$ cat config.mk
export PLATFORM = asap7
export DESIGN_NAME = shift_ll_seq_flat
export DESIGN_NICKNAME = d
export VERILOG_FILES = /design/src/rtl/shift_ll_seq_if.sv /design/src/rtl/shift_ll_seq.sv /design/src/flat_wrapper.sv
export SDC_FILE = /design/constraint.sdc
export NUM_CORES = 1
export LEC_CHECK = 0
export ABC_CLOCK_PERIOD_IN_PS = 290
export BUFFER_PORTS_ARGS = -buffer_cell BUFx3_ASAP7_75t_R
export CAP_MARGIN = 20
export CORE_MARGIN = 1
export CORE_UTILIZATION = 40
export CORNER = BC
export CTS_BUF_LIST = BUFx4_ASAP7_75t_R BUFx8_ASAP7_75t_R
export CTS_CLUSTER_DIAMETER = 5
export DETAILED_ROUTE_END_ITERATION = 10
export PLACE_DENSITY_LB_ADDON = 0.05
export SYNTH_ARGS = -nofsm -noshare
export SYNTH_HDL_FRONTEND = slang
export SYNTH_SLANG_ARGS = --single-unit
export TNS_END_PERCENT = 50
$ cat constraint.sdc
# times in ps, capacitances in fF
create_clock -name i_clk -period 290 [get_ports i_clk]
set_input_delay 58 -clock i_clk [delete_from_list [all_inputs] [get_ports i_clk]]
set_output_delay 58 -clock i_clk [all_outputs]
set_load 1 [all_outputs]
$ cat src/rtl/shift_ll_seq_if.sv
// Request/response bundle for the multi-cycle logical left shifter.
// master = requester/consumer side, slave = shifter side.
interface shift_ll_seq_if #(
    parameter int unsigned XLEN = 32
);
    localparam int unsigned AMT_W = 5;

    logic             i_valid;
    logic             o_ready;
    logic [XLEN-1:0]  i_rs;
    logic [AMT_W-1:0] i_amount;
    logic             i_flush;
    logic             o_valid;
    logic             i_ready;
    logic [XLEN-1:0]  o_result;
    logic             o_busy;

    modport master (
        output i_valid, i_rs, i_amount, i_flush, i_ready,
        input  o_ready, o_valid, o_result, o_busy
    );

    modport slave (
        input  i_valid, i_rs, i_amount, i_flush, i_ready,
        output o_ready, o_valid, o_result, o_busy
    );
endinterface

$ cat src/rtl/shift_ll_seq.sv
// Multi-cycle RV32 SLL/SLLI: one log-shifter stage (16/8/4/2/1) per clock.
// Define SHIFT_LL_EARLY_EXIT_EN to finish once the remaining amount bits are zero.
module shift_ll_seq #(
    parameter int unsigned XLEN = 32
) (
    input  logic          i_clk,
    input  logic          i_rst_n,
    shift_ll_seq_if.slave bus
);
    localparam int unsigned AMT_W = 5;
    localparam int unsigned STG_W = 3;

    typedef enum logic [1:0] {
        IDLE,
        SHIFT,
        DONE
    } state_e;

    state_e           state_q, state_d;
    logic [XLEN-1:0]  data_q,  data_d;
    logic [AMT_W-1:0] amt_q,   amt_d;
    logic [STG_W-1:0] stage_q, stage_d;

    logic             ready_c;
    logic             accept_c;
    logic             last_stage_c;
    logic [AMT_W-1:0] step_c;

    // A result in DONE can be handed off and replaced on the same edge.
    assign ready_c  = (state_q == IDLE) || ((state_q == DONE) && bus.i_ready);
    assign accept_c = bus.i_valid && ready_c;
    assign step_c   = AMT_W'(1) << stage_q;

`ifdef SHIFT_LL_EARLY_EXIT_EN
    logic [AMT_W-1:0] low_mask_c;

    // Stop as soon as no lower amount bit remains to be applied.
    assign low_mask_c   = step_c - AMT_W'(1);
    assign last_stage_c = (stage_q == '0) || ((amt_q & low_mask_c) == '0);
`else
    assign last_stage_c = (stage_q == '0);
`endif

    always_ff @(posedge i_clk or negedge i_rst_n) begin
        if (!i_rst_n) begin
            state_q <= IDLE;
            data_q  <= '0;
            amt_q   <= '0;
            stage_q <= '0;
        end else begin
            state_q <= state_d;
            data_q  <= data_d;
            amt_q   <= amt_d;
            stage_q <= stage_d;
        end
    end

    // Flush outranks everything, including a same-edge accept.
    always_comb begin
        state_d = state_q;
        data_d  = data_q;
        amt_d   = amt_q;
        stage_d = stage_q;

        if (bus.i_flush) begin
            state_d = IDLE;
        end else begin
            case (state_q)
                IDLE, DONE: begin
                    if (accept_c) begin
                        data_d  = bus.i_rs;
                        amt_d   = bus.i_amount;
                        stage_d = STG_W'(4);
                        state_d = SHIFT;
                    end else if ((state_q == DONE) && bus.i_ready) begin
                        state_d = IDLE;
                    end
                end
                SHIFT: begin
                    if (amt_q[stage_q]) begin
                        data_d = data_q << step_c;
                    end
                    if (last_stage_c) begin
                        stage_d = '0;
                        state_d = DONE;
                    end else begin
                        stage_d = stage_q - STG_W'(1);
                    end
                end
                default: state_d = IDLE;
            endcase
        end
    end

    assign bus.o_ready  = ready_c;
    assign bus.o_valid  = (state_q == DONE);
    assign bus.o_busy   = (state_q == SHIFT);
    assign bus.o_result = data_q;
endmodule
$ cat src/flat_wrapper.sv
// flat-port wrapper written by rule: the top's interface ports become plain ports
module shift_ll_seq_flat 
#(
    parameter int unsigned XLEN = 32
)
  (i_clk, i_rst_n, bus_i_valid, bus_i_rs, bus_i_amount, bus_i_flush, bus_i_ready, bus_o_ready, bus_o_valid, bus_o_result, bus_o_busy);
  shift_ll_seq_if #(.XLEN(XLEN)) bus_i ();
  input  logic i_clk;
  input  logic i_rst_n;
  input wire logic [$bits(bus_i.i_valid)-1:0] bus_i_valid;
  input wire logic [$bits(bus_i.i_rs)-1:0] bus_i_rs;
  input wire logic [$bits(bus_i.i_amount)-1:0] bus_i_amount;
  input wire logic [$bits(bus_i.i_flush)-1:0] bus_i_flush;
  input wire logic [$bits(bus_i.i_ready)-1:0] bus_i_ready;
  output wire logic [$bits(bus_i.o_ready)-1:0] bus_o_ready;
  output wire logic [$bits(bus_i.o_valid)-1:0] bus_o_valid;
  output wire logic [$bits(bus_i.o_result)-1:0] bus_o_result;
  output wire logic [$bits(bus_i.o_busy)-1:0] bus_o_busy;
  assign bus_i.i_valid = bus_i_valid;
  assign bus_i.i_rs = bus_i_rs;
  assign bus_i.i_amount = bus_i_amount;
  assign bus_i.i_flush = bus_i_flush;
  assign bus_i.i_ready = bus_i_ready;
  assign bus_o_ready = bus_i.o_ready;
  assign bus_o_valid = bus_i.o_valid;
  assign bus_o_result = bus_i.o_result;
  assign bus_o_busy = bus_i.o_busy;
  shift_ll_seq #(.XLEN(XLEN)) u_core (.i_clk(i_clk), .i_rst_n(i_rst_n), .bus(bus_i));
endmodule
# Word level (Yosys, flattened, before mapping)

Cells that the tools add are included.

Output and inout port bits: 35
Flip-flop bits (word level): 42
Latch bits: 0
Memories kept: 0
ROM bits: 0
Logic and storage cells: 39
Memory bits (writable): 0

Add/subtract/negate cells: 1
Eq/ne operators: 6
Reduce and logical (&&, ||, !) cells: 11
Bitwise operators: 1
Order comparisons: 1
$mul: 0
Shift operators: 2
Div/mod/pow operators: 0
Muxes and demuxes: 13

Operator list:

| operator                                                                      | number |
|---|---|
| 32-bit two-way mux                                                            | 2 |
| 32-bit one-hot mux with 2 select lines                                        | 1 |
| 32-bit by 5-bit << shifter with 32-bit output                                 | 1 |
| 2-bit two-way mux                                                             | 4 |
| 3-bit two-way mux                                                             | 2 |
| 3-bit one-hot mux with 2 select lines                                         | 1 |
| 3-bit AND reduction                                                           | 2 |
| 1-bit by 3-bit << shifter with 5-bit output (first input constant)            | 1 |
| 3-bit by 4-bit less-than comparator with 1-bit output (second input constant) | 1 |
| 2-bit by 1-bit != test with 1-bit output (second input constant)              | 2 |
| 4-bit by 2-bit != test with 1-bit output (second input constant)              | 1 |
| 2-bit one-hot mux with 2 select lines                                         | 1 |
| 4-bit AND reduction                                                           | 1 |
| 1-bit binary-select mux with 3-bit select                                     | 1 |
| 3-bit zero test                                                               | 1 |
| 3-bit by 2-bit != test with 1-bit output (second input constant)              | 1 |
| 3-bit by 1-bit subtractor with 3-bit output (second input constant)           | 1 |
| 2-bit by 1-bit == test with 1-bit output (second input constant)              | 1 |
| 2-bit == test (second input constant)                                         | 1 |
| 1-bit logical AND                                                             | 2 |
| 2-bit zero test                                                               | 1 |
| 2-bit AND reduction                                                           | 1 |
| 2-bit nonzero test                                                            | 1 |
| 2-bit OR reduction                                                            | 1 |
| other kinds (3)                                                               | 3 |

# Logic depth before layout (Yosys ltp)

Gate-level depths: netlist (run 1).

Depth after elaboration: 7
Gate-level depth with buffers: 9

# Worst setup path before layout (run 1)

OpenSTA, ideal clock, no wires.

Kind: reg-to-reg
Start: reg u_core.stage_q[2]
End: reg u_core.data_q[19] (netlist: u_core.bus.o_result[19])
Arrival: 195.7 ps
Setup slack: 79.6 ps
Path buffers: 2
Cell stages (with the launch flop): 9
Library setup time: 14.7 ps
Clock period less this slack: 210.4 ps
Cell sequence: DFFASRHQNx1 -> BUFx4f -> INVx2 -> OR4x1 -> OA211x2 -> AO21x2 -> BUFx3 -> NAND2x1 -> OA21x2

Word-level cells in the longest chain between the ends: 4

Ends and longest elaborated chain:

| item                                                                                                     | RTL line                               | source |
|---|---|---|
| from (decl)                                                                                              | shift_ll_seq.sv:22                     | `logic [STG_W-1:0] stage_q, stage_d;` |
| from (signal assigned)                                                                                   | shift_ll_seq.sv:54                     | `stage_q <= stage_d;` |
| 1-bit by 3-bit << shifter with 5-bit output or 1-bit binary-select mux with 3-bit select (tied branches) | shift_ll_seq.sv:32, shift_ll_seq.sv:80 |  |
| 32-bit by 5-bit << shifter with 32-bit output or 1-bit two-way mux (tied branches)                       | shift_ll_seq.sv:81, shift_ll_seq.sv:80 |  |
| 32-bit two-way mux or 2-bit by 1-bit != test with 1-bit output (tied branches)                           | --                                     |  |
| 32-bit one-hot mux with 2 select lines or 4-bit AND reduction (tied branches)                            | --                                     |  |
| to (signal assigned)                                                                                     | shift_ll_seq.sv:52                     | `data_q <= data_d;` |
| to (decl)                                                                                                | shift_ll_seq.sv:20                     | `logic [XLEN-1:0] data_q, data_d;` |

Parallel ways exist; a longest one is shown, timed or not. The select of a mux whose other input is x is not followed.
A chain may end at the register's enable or synchronous reset.

# Worst setup path after layout (run 1)

Start: reg u_core.stage_q[0]
End: reg u_core.data_q[14] (netlist: u_core.bus.o_result[14])

The elaborated chain is that of the path after synthesis.

==> summary.md, run 1 <==
The pin count of the biggest net entering global routing is 43. TritonCTS built the clock tree. The starting density of the core was 0.407; the post-route DRC violation count was 0. The launch point of the worst hold path was bus_i_flush. The logs give 0.112 for the global-route usage over all layers and 55.4 um^2 for the cell area after synthesis. The combinational power share came out at 0.731. Type of origin of the critical path: a flop. Counting cells, the worst reg-to-reg path comes to 7. The run gives 65.8 um^2 as the total non-filler cell area in the finished layout.

The run gives 190 um^2 as the die area. The tightest min-delay check is of the in2reg type. Hold repair after CTS inserted 0 buffers. The first global-routing pass estimated 2.65 mm of wire.

Number of global-route vias before repair: 4,585. After synthesis, the most frequently instantiated cells are AO21x1 (52), DFFASRHQNx1 (42), NAND2x1 (41), INVx1 (40), AND2x2 (32). Clock skew on the completed layout was measured at 3.66 ps.

The count of nets left with antenna violations once routing finished came out at 0. The tools report the reg-to-reg critical path endpoint as u_core.bus.o_result[14]. The logs give 453 for the synthesized instance count and 646 for the number of standard cells in the layout, taps in and fillers out. The height of the chip was 13.8 um. For this design the static power due to leakage is 35.3 nW. The post-CTS setup-driven buffer insertion count is 0. The tools report the relative slew slack as 0.659. Setup repair after global routing left no endpoint under its margin. At the end of the flow, the number of nets in the layout was 601. The fraction of power consumed by the clock network is 0.054, and the total negative slack is 0 ps. The tool flagged a number of max-cap violations equal to 0. Once placement completed, the tool counted placed cells totaling 638.

Summed over all layers, the routed wires come to 1.75 mm. The ratio of final minimum period to clock period is 0.959. After global routing the overflow that remains totals 0. Dividing the detail-routed wire length by the instance count gives 2.71 um. During I/O placement, the number of pins put on the boundary was 77. Based on the critical path, the design can be clocked at up to 3.60 GHz. The async set-or-reset flop fraction in the synthesized netlist works out to 1.00. Worst setup path category: reg2reg. The routability congestion estimate was 0.597; the part of the Yosys area used for sequential elements was 0.287. The logs give 0 for the count of endpoints failing hold in the final timing report and 43 for the number of rows in the core area.

After detailed routing, the number of vias per cell comes to 8.07. The flip-flop and latch count after synthesis was 42. The first TritonRoute pass finished after 4 iterations. The worst setup path is captured at a flop.

The fraction of synthesized cell area taken by the top area cell type is 0.287, and the clock input transition at the sequential cells of the worst setup and hold paths is 19 ps. STA puts the critical path data arrival time at 319 ps. The count of buffers inserted at the top-level ports is 76, and the fraction of final layout cells with drive strength greater than 1 is 0.377. The net switching fraction of the power is 0.472, and the time the worst path needs with I/O delays and setup is 278 ps. The count of inserted antenna diode cells was 0.

For the maximum clock path buffer count, the log shows 2. For the maximum level of the CTS H-tree, the log shows 2. Most instantiated library cell after synthesis: AO21x1.

The routed design uses 173 um of M4 wire. In the post-synthesis netlist, the biggest area contributors are DFFASRHQNx1 (29%), AO21x1 (8.2%), NAND2x1 (6.5%). The flow ran to the end, and the final reports show no timing, DRC or antenna violations. On the final layout, the worst hold slack is 17.4 ps. The cell area reported after detailed placement was 65.1 um^2; the yosys synthesis warning count was 1.

Internal power comes to 1.23 mW. For the fraction of power consumed by sequential logic, the log shows 0.215. Setup violations remaining at the end of the flow were counted as 0.

The clock latency at the later pin of the worst-skew pair was 46 ps. The most used flip-flop cell after synthesis is DFFASRHQNx1. The ratio of total power to cell area was 35,300 mW/mm^2; the growth of design area from synthesis to finish was 18.7%.

The mean instance size in the synthesized netlist was 0.122 um^2. Across the VDD grid, the largest voltage drop is 0.00785 V. The worst hold path stage count is 2, and the final cell utilization of the core is 0.483. The largest total area in the synthesized netlist belongs to DFFASRHQNx1.

At the worst endpoint, the required time is 331 ps. The M3 wire length is 850 um. The worst register-to-register path has a setup slack of 12 ps. The number of buffers created by CTS came out at 5. The wire length the detailed router placed on M2 was 675 um. The cell sitting at the root of the clock tree is a BUFx4. The run gives 42 as the number of clock sinks. The worst hold path terminates at u_core.state_q[1]. The detailed router placed 5,210 vias in this run. The worst-path maximum fanout was 40. For the pin with the worst max-slew slack, the measured transition is 109 ps. The HPWL after detailed placement is 1.30 mm. The logs give 192 for the DRC violation total after the first TritonRoute iteration and 1.10 mW for the switching power.

In this run the horizontal extent of the chip is 13.8 um. In this run the standard cell core region covers 136 um^2. In this run the critical register-to-register path is launched from u_core.stage_q[0]. The number of different library cells used by synthesis comes to 42. The number of slew-limit violations in the final report is 0. The post-cts resize count was 0.
-- layer usage --
metal	share of wire	GRT usage	vias up
M1	-	-	1822
M2	0.39	0.265	2890
M3	0.49	0.223	436
M4	0.099	0.0294	62
M5	0.028	0.0270	0
M6	0	0	0
M7	0	0	-
-- metrics by stage --
step                      worst slack [ps]  power, mW
after floorplan                       79.6       1.85
after CTS                             39.1       2.31
final                                 12.0       2.32
after global placement                42.1       2.18
after detailed placement              40.7       2.18
after global routing                  17.7       2.40
-- layout make-up --
class,count,area (um^2)
Fill cell,816,70.3
Tap cell,86,2.51
Clock inverter,3,0.190
Tie cell,42,1.84
Inverter,43,1.98
Clock buffer,5,0.510
Multi-Input combinational cell,331,34.5
Timing Repair Buffer,94,8.34
Sequential cell,42,15.9
-- sequential cells by signal, summed over array words and instances, names as in the netlist --
name,count
u_core.amt_q,5
u_core.bus.o_result,32
u_core.stage_q,3
u_core.state_q,2
-- logic make-up (layout without fill, tap and decap cells) --
kind of cell           Yosys count  count (layout)  share of synthesized area
AO/OA/AOI/OAI                  176             176                      0.365
buffers and inverters           79             145                     0.0897
flip-flops                      42              42                      0.287
other                            1              42                   0.000789
AND/OR/NAND/NOR                155             155                      0.257
-- worst max-delay path, stage by stage, from the launching register on --
cell and delay (ps):
DFFASRHQNx1 57, BUFx6f 25, NAND3x1 57, AO21x1 26, OAI22x1 9, AO221x1 27, OA21x2 19, AO222x2 29
-- worst max-delay path by stage --
stage | from | end | slack, ps
2_1_floorplan | u_core.stage_q[2] | u_core.bus.o_result[19] | 80
3_3_place_gp | u_core.stage_q[0] | u_core.bus.o_result[14] | 42
3_5_place_dp | u_core.stage_q[1] | u_core.bus.o_result[18] | 41
4_1_cts | u_core.stage_q[0] | u_core.bus.o_result[14] | 39
5_1_grt | u_core.stage_q[0] | u_core.bus.o_result[14] | 18
6_report | u_core.stage_q[0] | u_core.bus.o_result[14] | 12
-- cells in the final DEF (no fill, tap or decap), types with 9 or more instances in the layout --
cell / count
BUFx3: 92
AO21x1: 52
DFFASRHQNx1: 42
TIEHIx1: 42
NAND2x1: 41
INVx1: 40
AND2x2: 32
OA21x2: 30
OA211x2: 22
OR3x1: 20
NOR2x1: 15
AND3x1: 15
AND4x1: 14
AO221x1: 11
AOI21x1: 9
-- power groups by stage --
stage               Sequential, mW  Combinational [mW]  Clock, mW
global placement             0.506                1.67          0
global route                 0.508                1.75      0.134
detailed placement           0.506                1.68          0
CTS                          0.499                1.68      0.127
floorplan                    0.463                1.39          0
finish                       0.500                1.70      0.126
Power figures use the tool's default switching activity.
==> run 2, diff against run 1 <==
--- a/config.mk
+++ b/config.mk
@@ -6,7 +6,6 @@
 export NUM_CORES = 1
 export LEC_CHECK = 0
 export ABC_CLOCK_PERIOD_IN_PS = 290
-export BUFFER_PORTS_ARGS = -buffer_cell BUFx3_ASAP7_75t_R
 export CAP_MARGIN = 20
 export CORE_MARGIN = 1
 export CORE_UTILIZATION = 40
@@ -14,6 +13,7 @@
 export CTS_BUF_LIST = BUFx4_ASAP7_75t_R BUFx8_ASAP7_75t_R
 export CTS_CLUSTER_DIAMETER = 5
 export DETAILED_ROUTE_END_ITERATION = 10
+export DONT_BUFFER_PORTS = 1
 export PLACE_DENSITY_LB_ADDON = 0.05
 export SYNTH_ARGS = -nofsm -noshare
 export SYNTH_HDL_FRONTEND = slang
==> summary.md, run 2 (synthesized netlist as in run 1, its figures left out) <==
The flow ran to the end, and the final reports show no timing, DRC or antenna violations. Maximum level of the CTS H-tree: 2. The combinational power share came out at 0.708.

The most common library cell in the layout ignoring fill and taps was AO21x1. For the fraction of power consumed by sequential logic, the log shows 0.230. The residual antenna-violating net count after detailed routing is 0, and the ratio of final minimum period to clock period is 0.913. The tree is rooted in a BUFx4.

The post-route DRC violation count is 0. Summing internal, switching and leakage power gives 2.19 mW. The core region is 136 um^2.

The routability congestion estimate is 0.587, and the overall die width is 13.8 um. In this run the most critical hold path is launched from bus_i_flush. In this run the cell area measured after placement is 58.3 um^2.

The tools report the total congestion overflow as 0. The total negative slack came out at 0 ps. Post-CTS repair changed the size of 0 cells. The worst register-to-register path ends at u_core.bus.o_result[7].

Setup violations remaining at the end of the flow were counted as 0. The cell that appears most often on the critical path is AND2x2. The static leakage was 30.2 nW.

The starting density of the core is 0.407. Beginning of the worst register-to-register path: u_core.stage_q[0]. The element type at the critical path end is a flop. For the count of endpoints failing hold in the final timing report, the log shows 0. 77 I/O pins were placed. The logs give 168 for the DRC violation total after the first TritonRoute iteration and 322 ps for the required time of the critical path. The global-route usage over all layers was 0.114.

The flip-flop count of the largest register after layout is 32. On the final layout, the worst hold slack is 2.84 ps. The peak ir drop on the vdd network came out at 0.00795 V. The die area was 190 um^2. The worst setup path is launched from a flop.

The clock input transition at the sequential cells of the worst setup and hold paths came out at 21 ps. The fraction of final layout cells with drive strength greater than 1 was 0.276; the number of buffers created by CTS was 5. Based on the critical path, the design can be clocked at up to 3.78 GHz. The net count of the finished layout is 523. Internal power comes to 1.11 mW. Clock latency on the worst-skew pair, taken at its later pin, is 46 ps. Number of slew-limit violations in the final report: 0.

Detailed routing inserted a total of 4,888 vias. The routed design has 1.80 mm of wire. After detailed routing, the average wire length per cell comes to 3.17 um. Summed over all nets, the switching power comes to 1.08 mW. For the maximum clock path buffer count, the log shows 2. TritonCTS built the clock tree. In the layout the commonest cells are AO21x1 (52), DFFASRHQNx1 (42), TIEHIx1 (42). The number of clock sinks is 42.

Counting I/O delays and the setup requirement, the final critical path takes 265 ps. The final setup skew was 3.72 ps; the growth of design area from synthesis to finish was 6.66%. The count of buffers added on input and output ports is 0. Worst min-delay path endpoint: u_core.state_q[1]. The HPWL after detailed placement is 1.30 mm.

The relative slew slack is 0.543, and the net switching fraction of the power is 0.494. The fraction of power consumed by the clock network came out at 0.061. For the worst flop-to-flop path, the logic depth is 7. The arrival time at the worst endpoint was 297 ps. The number of max-capacitance violations reported was 0; the peak per-stage delay on the critical path was 65 ps. The class of the tightest hold or removal check is in2reg.

Once layout is done, the placed cells without fillers occupy 59.1 um^2. 0 antenna diodes ended up in the layout. Setup slack on the worst reg-to-reg path comes out at 25 ps.

The number of vias per cell after detailed routing came out at 8.61. The number of global-route vias before repair is 4,320, and the measured slew at the worst slew-check pin is 146 ps. The initialized floorplan defines 43 standard-cell rows. Of all nets on the critical path, the largest fanout is 54. Worst hold path stage count: 1. The height of the chip came out at 13.8 um. The number of detailed-route iterations in the first pass was 4. The worst setup path category is reg2reg. Walking the worst path, the cells encountered are BUFx6f -> AND2x2 -> AND2x2 -> OA211x2 -> AOI21x1 -> AND4x1 -> AO221x1.

The first global-routing pass estimated 2.64 mm of wire. Setup repair after global routing left no endpoint under its margin. The final cell utilization of the core is 0.434, and the number of fill cells in the layout is 738. Ratio of total power to cell area: 37,100 mW/mm^2. On the critical path, the stage with the largest delay is an instance of DFFASRHQNx1. Entering global routing, the biggest net connects 55 pins.
==> run 2: cell types whose count changed in the layout (fill, tap and decap cells not counted), sizes merged <==
| cell | previous run | this run |
|---|---|---|
| BUF | 99 | 21 |
==> run 2: cell type report <==
| cell class | instances | area (um^2) | area share |
|---|---|---|---|
| clock inverter | 3 | 0.248 | 0.00419 |
| tap | 86 | 2.51 | 0.0424 |
| clock buffer | 5 | 0.510 | 0.00864 |
| tie | 42 | 1.84 | 0.0311 |
| sequential | 42 | 15.9 | 0.269 |
| timing repair buffer | 16 | 1.62 | 0.0274 |
| inverter | 43 | 1.98 | 0.0336 |
| multi-input combinational | 331 | 34.5 | 0.583 |
==> run 2: worst max-delay path by stage <==
stage | startpoint | endpoint | slack (ps) | cells after the start
after floorplan | u_core.stage_q[2] | u_core.bus.o_result[19] | 80 | 8
after global placement | u_core.stage_q[0] | u_core.bus.o_result[7] | 39 | 7
after detailed placement | u_core.stage_q[0] | u_core.bus.o_result[7] | 38 | 6
after CTS | u_core.stage_q[0] | u_core.bus.o_result[7] | 34 | 6
after global routing | u_core.stage_q[0] | u_core.bus.o_result[7] | 22 | 6
final | u_core.stage_q[0] | u_core.bus.o_result[7] | 25 | 7
==> run 2: per-stage QoR <==
stage	setup slack (ps)	std cells
floorplan	79.6	494
global placement	38.7	559
detailed placement	38.2	559
CTS	33.6	568
global route	22.2	568
finish	25.3	568
==> run 2: routing by layer <==
| layer | track usage | up-vias | wire length, um | part of all wire |
|---|---|---|---|---|
| M7 | 0 | - | 0 | 0 |
| M6 | 0 | 0 | 0 | 0 |
| M5 | 0.0296 | 2 | 70 | 0.039 |
| M4 | 0.0286 | 72 | 157 | 0.087 |
| M3 | 0.239 | 364 | 897 | 0.50 |
| M2 | 0.256 | 2784 | 677 | 0.38 |
| M1 | - | 1666 | - | - |
==> run 2: critical path, delay by kind of cell (launching register included) <==
kind | cells | cell delay (ps)
AOI/OAI and AO/OA | 3 | 57
buffers and inverters | 1 | 36
DFF | 1 | 65
and+or+nand+nor | 3 | 79
==> run 2: what timing repair did <==
item / 4_1_cts / 5_1_grt
hold endpoints to repair: 42 / 0
endpoints found under the setup margin: 0 / 0
setup buffers: 0 / 0
hold buffers: 1 / 0
==> run 2: power by group through the flow <==
stage	clock network (mW)	registers, mW	logic (mW)
2_1_floorplan	0	0.463	1.39
4_1_cts	0.136	0.503	1.54
3_5_place_dp	0	0.510	1.53
3_3_place_gp	0	0.510	1.53
6_report	0.135	0.505	1.56
5_1_grt	0.142	0.513	1.61
==> run 3, diff against run 2 <==
--- a/config.mk
+++ b/config.mk
@@ -7,14 +7,13 @@
 export LEC_CHECK = 0
 export ABC_CLOCK_PERIOD_IN_PS = 290
 export CAP_MARGIN = 20
-export CORE_MARGIN = 1
+export CORE_MARGIN = 2
 export CORE_UTILIZATION = 40
 export CORNER = BC
 export CTS_BUF_LIST = BUFx4_ASAP7_75t_R BUFx8_ASAP7_75t_R
 export CTS_CLUSTER_DIAMETER = 5
 export DETAILED_ROUTE_END_ITERATION = 10
 export DONT_BUFFER_PORTS = 1
-export PLACE_DENSITY_LB_ADDON = 0.05
 export SYNTH_ARGS = -nofsm -noshare
 export SYNTH_HDL_FRONTEND = slang
 export SYNTH_SLANG_ARGS = --single-unit
==> summary.md, run 3 (synthesized netlist as in run 1, its figures left out) <==
The overall die width was 15.8 um; the total negative slack was 0 ps. The total congestion overflow came out at 0. The relative slew slack was 0.554; the required time of the critical path was 331 ps. Hold timing on the final database bottoms out at a slack of 5.59 ps.

The run gives 0.0832 as the global-route usage over all layers. Class of the tightest hold or removal check: in2reg. Row generation in the floorplan step produced 42 rows.

The post-route DRC violation count was 0. Based on the critical path, the design can be clocked at up to 3.93 GHz. For the number of ports placed on the die boundary, the log shows 77. TritonCTS built the clock tree. The fraction of power consumed by sequential logic is 0.228, and the worst-path maximum fanout is 36.

Summed over all nets, wire length on M4 after detailed routing comes to 264 um. The count of buffers inserted at the top-level ports is 0. The pre-antenna-repair detailed-routing pass consisted of 4 iterations. The first routing iteration left 249 violations. The logs give 0.064 for the fraction of power consumed by the clock network and 43 for the pin count of the biggest net entering global routing. Summed over all nets, wire length on M3 after detailed routing comes to 805 um. The ratio of final minimum period to clock period works out to 0.878. The height of the chip works out to 15.8 um.

Most common library cell in the layout ignoring fill and taps: AO21x1. Max-cap violations in this run came to 0. Detailed-route wire length per cell: 3.14 um. Setup repair after global routing left no endpoint under its margin. STA classifies the critical path endpoint as a flop. The cell-internal power is 1.12 mW. The clock passes through at most 2 buffers. For the final net count, the log shows 522.

The launch point of the worst hold path was bus_i_flush. The run gives 30.2 nW as the static leakage. Flip-flop count of the largest register after layout: 32. At the worst endpoint, the arrival time is 295 ps. The run gives 565 as the number of standard cells in the layout, taps in and fillers out. The startpoint identified for the worst register-to-register timing path is u_core.stage_q[1]. The number of cell instances on the worst register-to-register path is 7, and the post-layout worst setup margin is 35.3 ps. The worst setup path category is reg2reg.

Number of slew-limit violations in the final report: 0. The type of origin of the critical path was a flop. The run gives 0 as the count of endpoints failing hold in the final timing report. The number of global-route vias before repair is 4,208. The placed instances occupy a cell area of 58.1 um^2. The finished cells cover 59.0 um^2.

The tools report the total detailed-routing wirelength as 1.77 mm. Worst hold path stage count: 1. Clock-pin slew was measured on the worst setup and hold paths at 17 ps. TritonCTS created 5 clock buffers.

The worst-case IR drop observed on VDD is 0.00883 V. The ratio of total power to cell area came out at 37,100 mW/mm^2. The run gives 0 as the count of endpoints failing setup in the final report. In the layout the commonest cells are AO21x1 (52), DFFASRHQNx1 (42), TIEHIx1 (42).

Summing over every cut layer, the via total after detailed routing is 4,891. The wire length of the first global-routing pass is 2.55 mm. In this run the number of H-tree levels came out at 2.

In this run the power spent charging and discharging nets is 1.06 mW. The growth of design area from synthesis to finish works out to 6.45%. Once detail routing completed, the nets flagged for antenna violations numbered 0. For the starting density of the core, the log shows 0.419.

Worst min-delay path endpoint: u_core.state_q[1]. The tools report the clock latency at the later pin of the worst-skew pair as 45 ps. The smallest clock period supported by the final layout is computed as 255 ps.

Once detailed placement completed, the half-perimeter wirelength came to 1.32 mm. The number of clock sinks is 42, and the reg2reg setup slack is 35 ps. The tools report the combinational power share as 0.708. Total placed cells including tap cells: 556. The repair_antennas step left the layout with diodes totalling 0. The fraction of final layout cells with drive strength greater than 1 came out at 0.274.

The tree is rooted in a BUFx4. The run finished with clean final reports. The wire length the detailed router placed on M2 came out at 610 um.

In the routed layout, each cell is associated on average with a via count of 8.66. The routability congestion estimate is 0.604, and the post-placement setup slack is 41.4 ps. The tools report the reg-to-reg critical path endpoint as u_core.bus.o_result[18]. The net switching fraction of the power was 0.486; the final setup skew was 3.09 ps. The die covers 249 um^2. At the pin with the least slew margin, the transition time is 143 ps.

In this run the standard cell core region covers 132 um^2.
==> run 3: area by class of cell <==
class	count	area, um^2
fill	752	73.3
multi-input combinational	331	34.5
sequential	42	15.9
tap	84	2.45
inverter	43	1.98
tie	42	1.84
timing repair buffer	15	1.47
clock buffer	7	0.787
clock inverter	1	0.0583
==> run 3: layer usage <==
metal | vias up | global-route usage | share of wire
M4 | 63 | 0.0398 | 0.15
M6 | 0 | 0 | 0
M5 | 0 | 0.0280 | 0.051
M3 | 481 | 0.158 | 0.45
M2 | 2683 | 0.182 | 0.34
M1 | 1664 | - | -
M7 | - | 0 | 0
==> run 3: stage by stage <==
step | total power, mW | util
final | 2.19 | 0.446
after CTS | 2.17 | 0.446
after floorplan | 1.85 | -
after global placement | 2.02 | 0.439
after global routing | 2.25 | 0.446
after detailed placement | 2.03 | 0.439
==> run 3: how the worst max path moves through the flow <==
stage / slack, ps / to / start
after CTS: 40 / u_core.bus.o_result[18] / u_core.stage_q[1]
after floorplan: 80 / u_core.bus.o_result[19] / u_core.stage_q[2]
after detailed placement: 41 / u_core.bus.o_result[18] / u_core.stage_q[1]
after global routing: 31 / u_core.bus.o_result[18] / u_core.stage_q[1]
after global placement: 45 / u_core.bus.o_result[18] / u_core.stage_q[1]
final: 35 / u_core.bus.o_result[18] / u_core.stage_q[1]
==> run 3: power by group through the flow <==
stage	logic, mW	registers [mW]	clock network (mW)
2_1_floorplan	1.39	0.463	0
3_3_place_gp	1.52	0.501	0
3_5_place_dp	1.52	0.502	0
4_1_cts	1.53	0.495	0.141
5_1_grt	1.59	0.505	0.150
6_report	1.55	0.499	0.141
==> run 3: worst max-delay path: stages (launching register included) <==
cell         delay, ps
DFFASRHQNx1         50
BUFx6f              27
OR4x1               29
OA211x2             32
AO21x2              33
BUFx3               28
AO32x1              28
AO21x1              16
==> run 3: timing repair <==
action                    CTS  global route
hold endpoints to repair   42             0
hold buffers                1             0
setup buffers               0             0
resized for setup           0             0
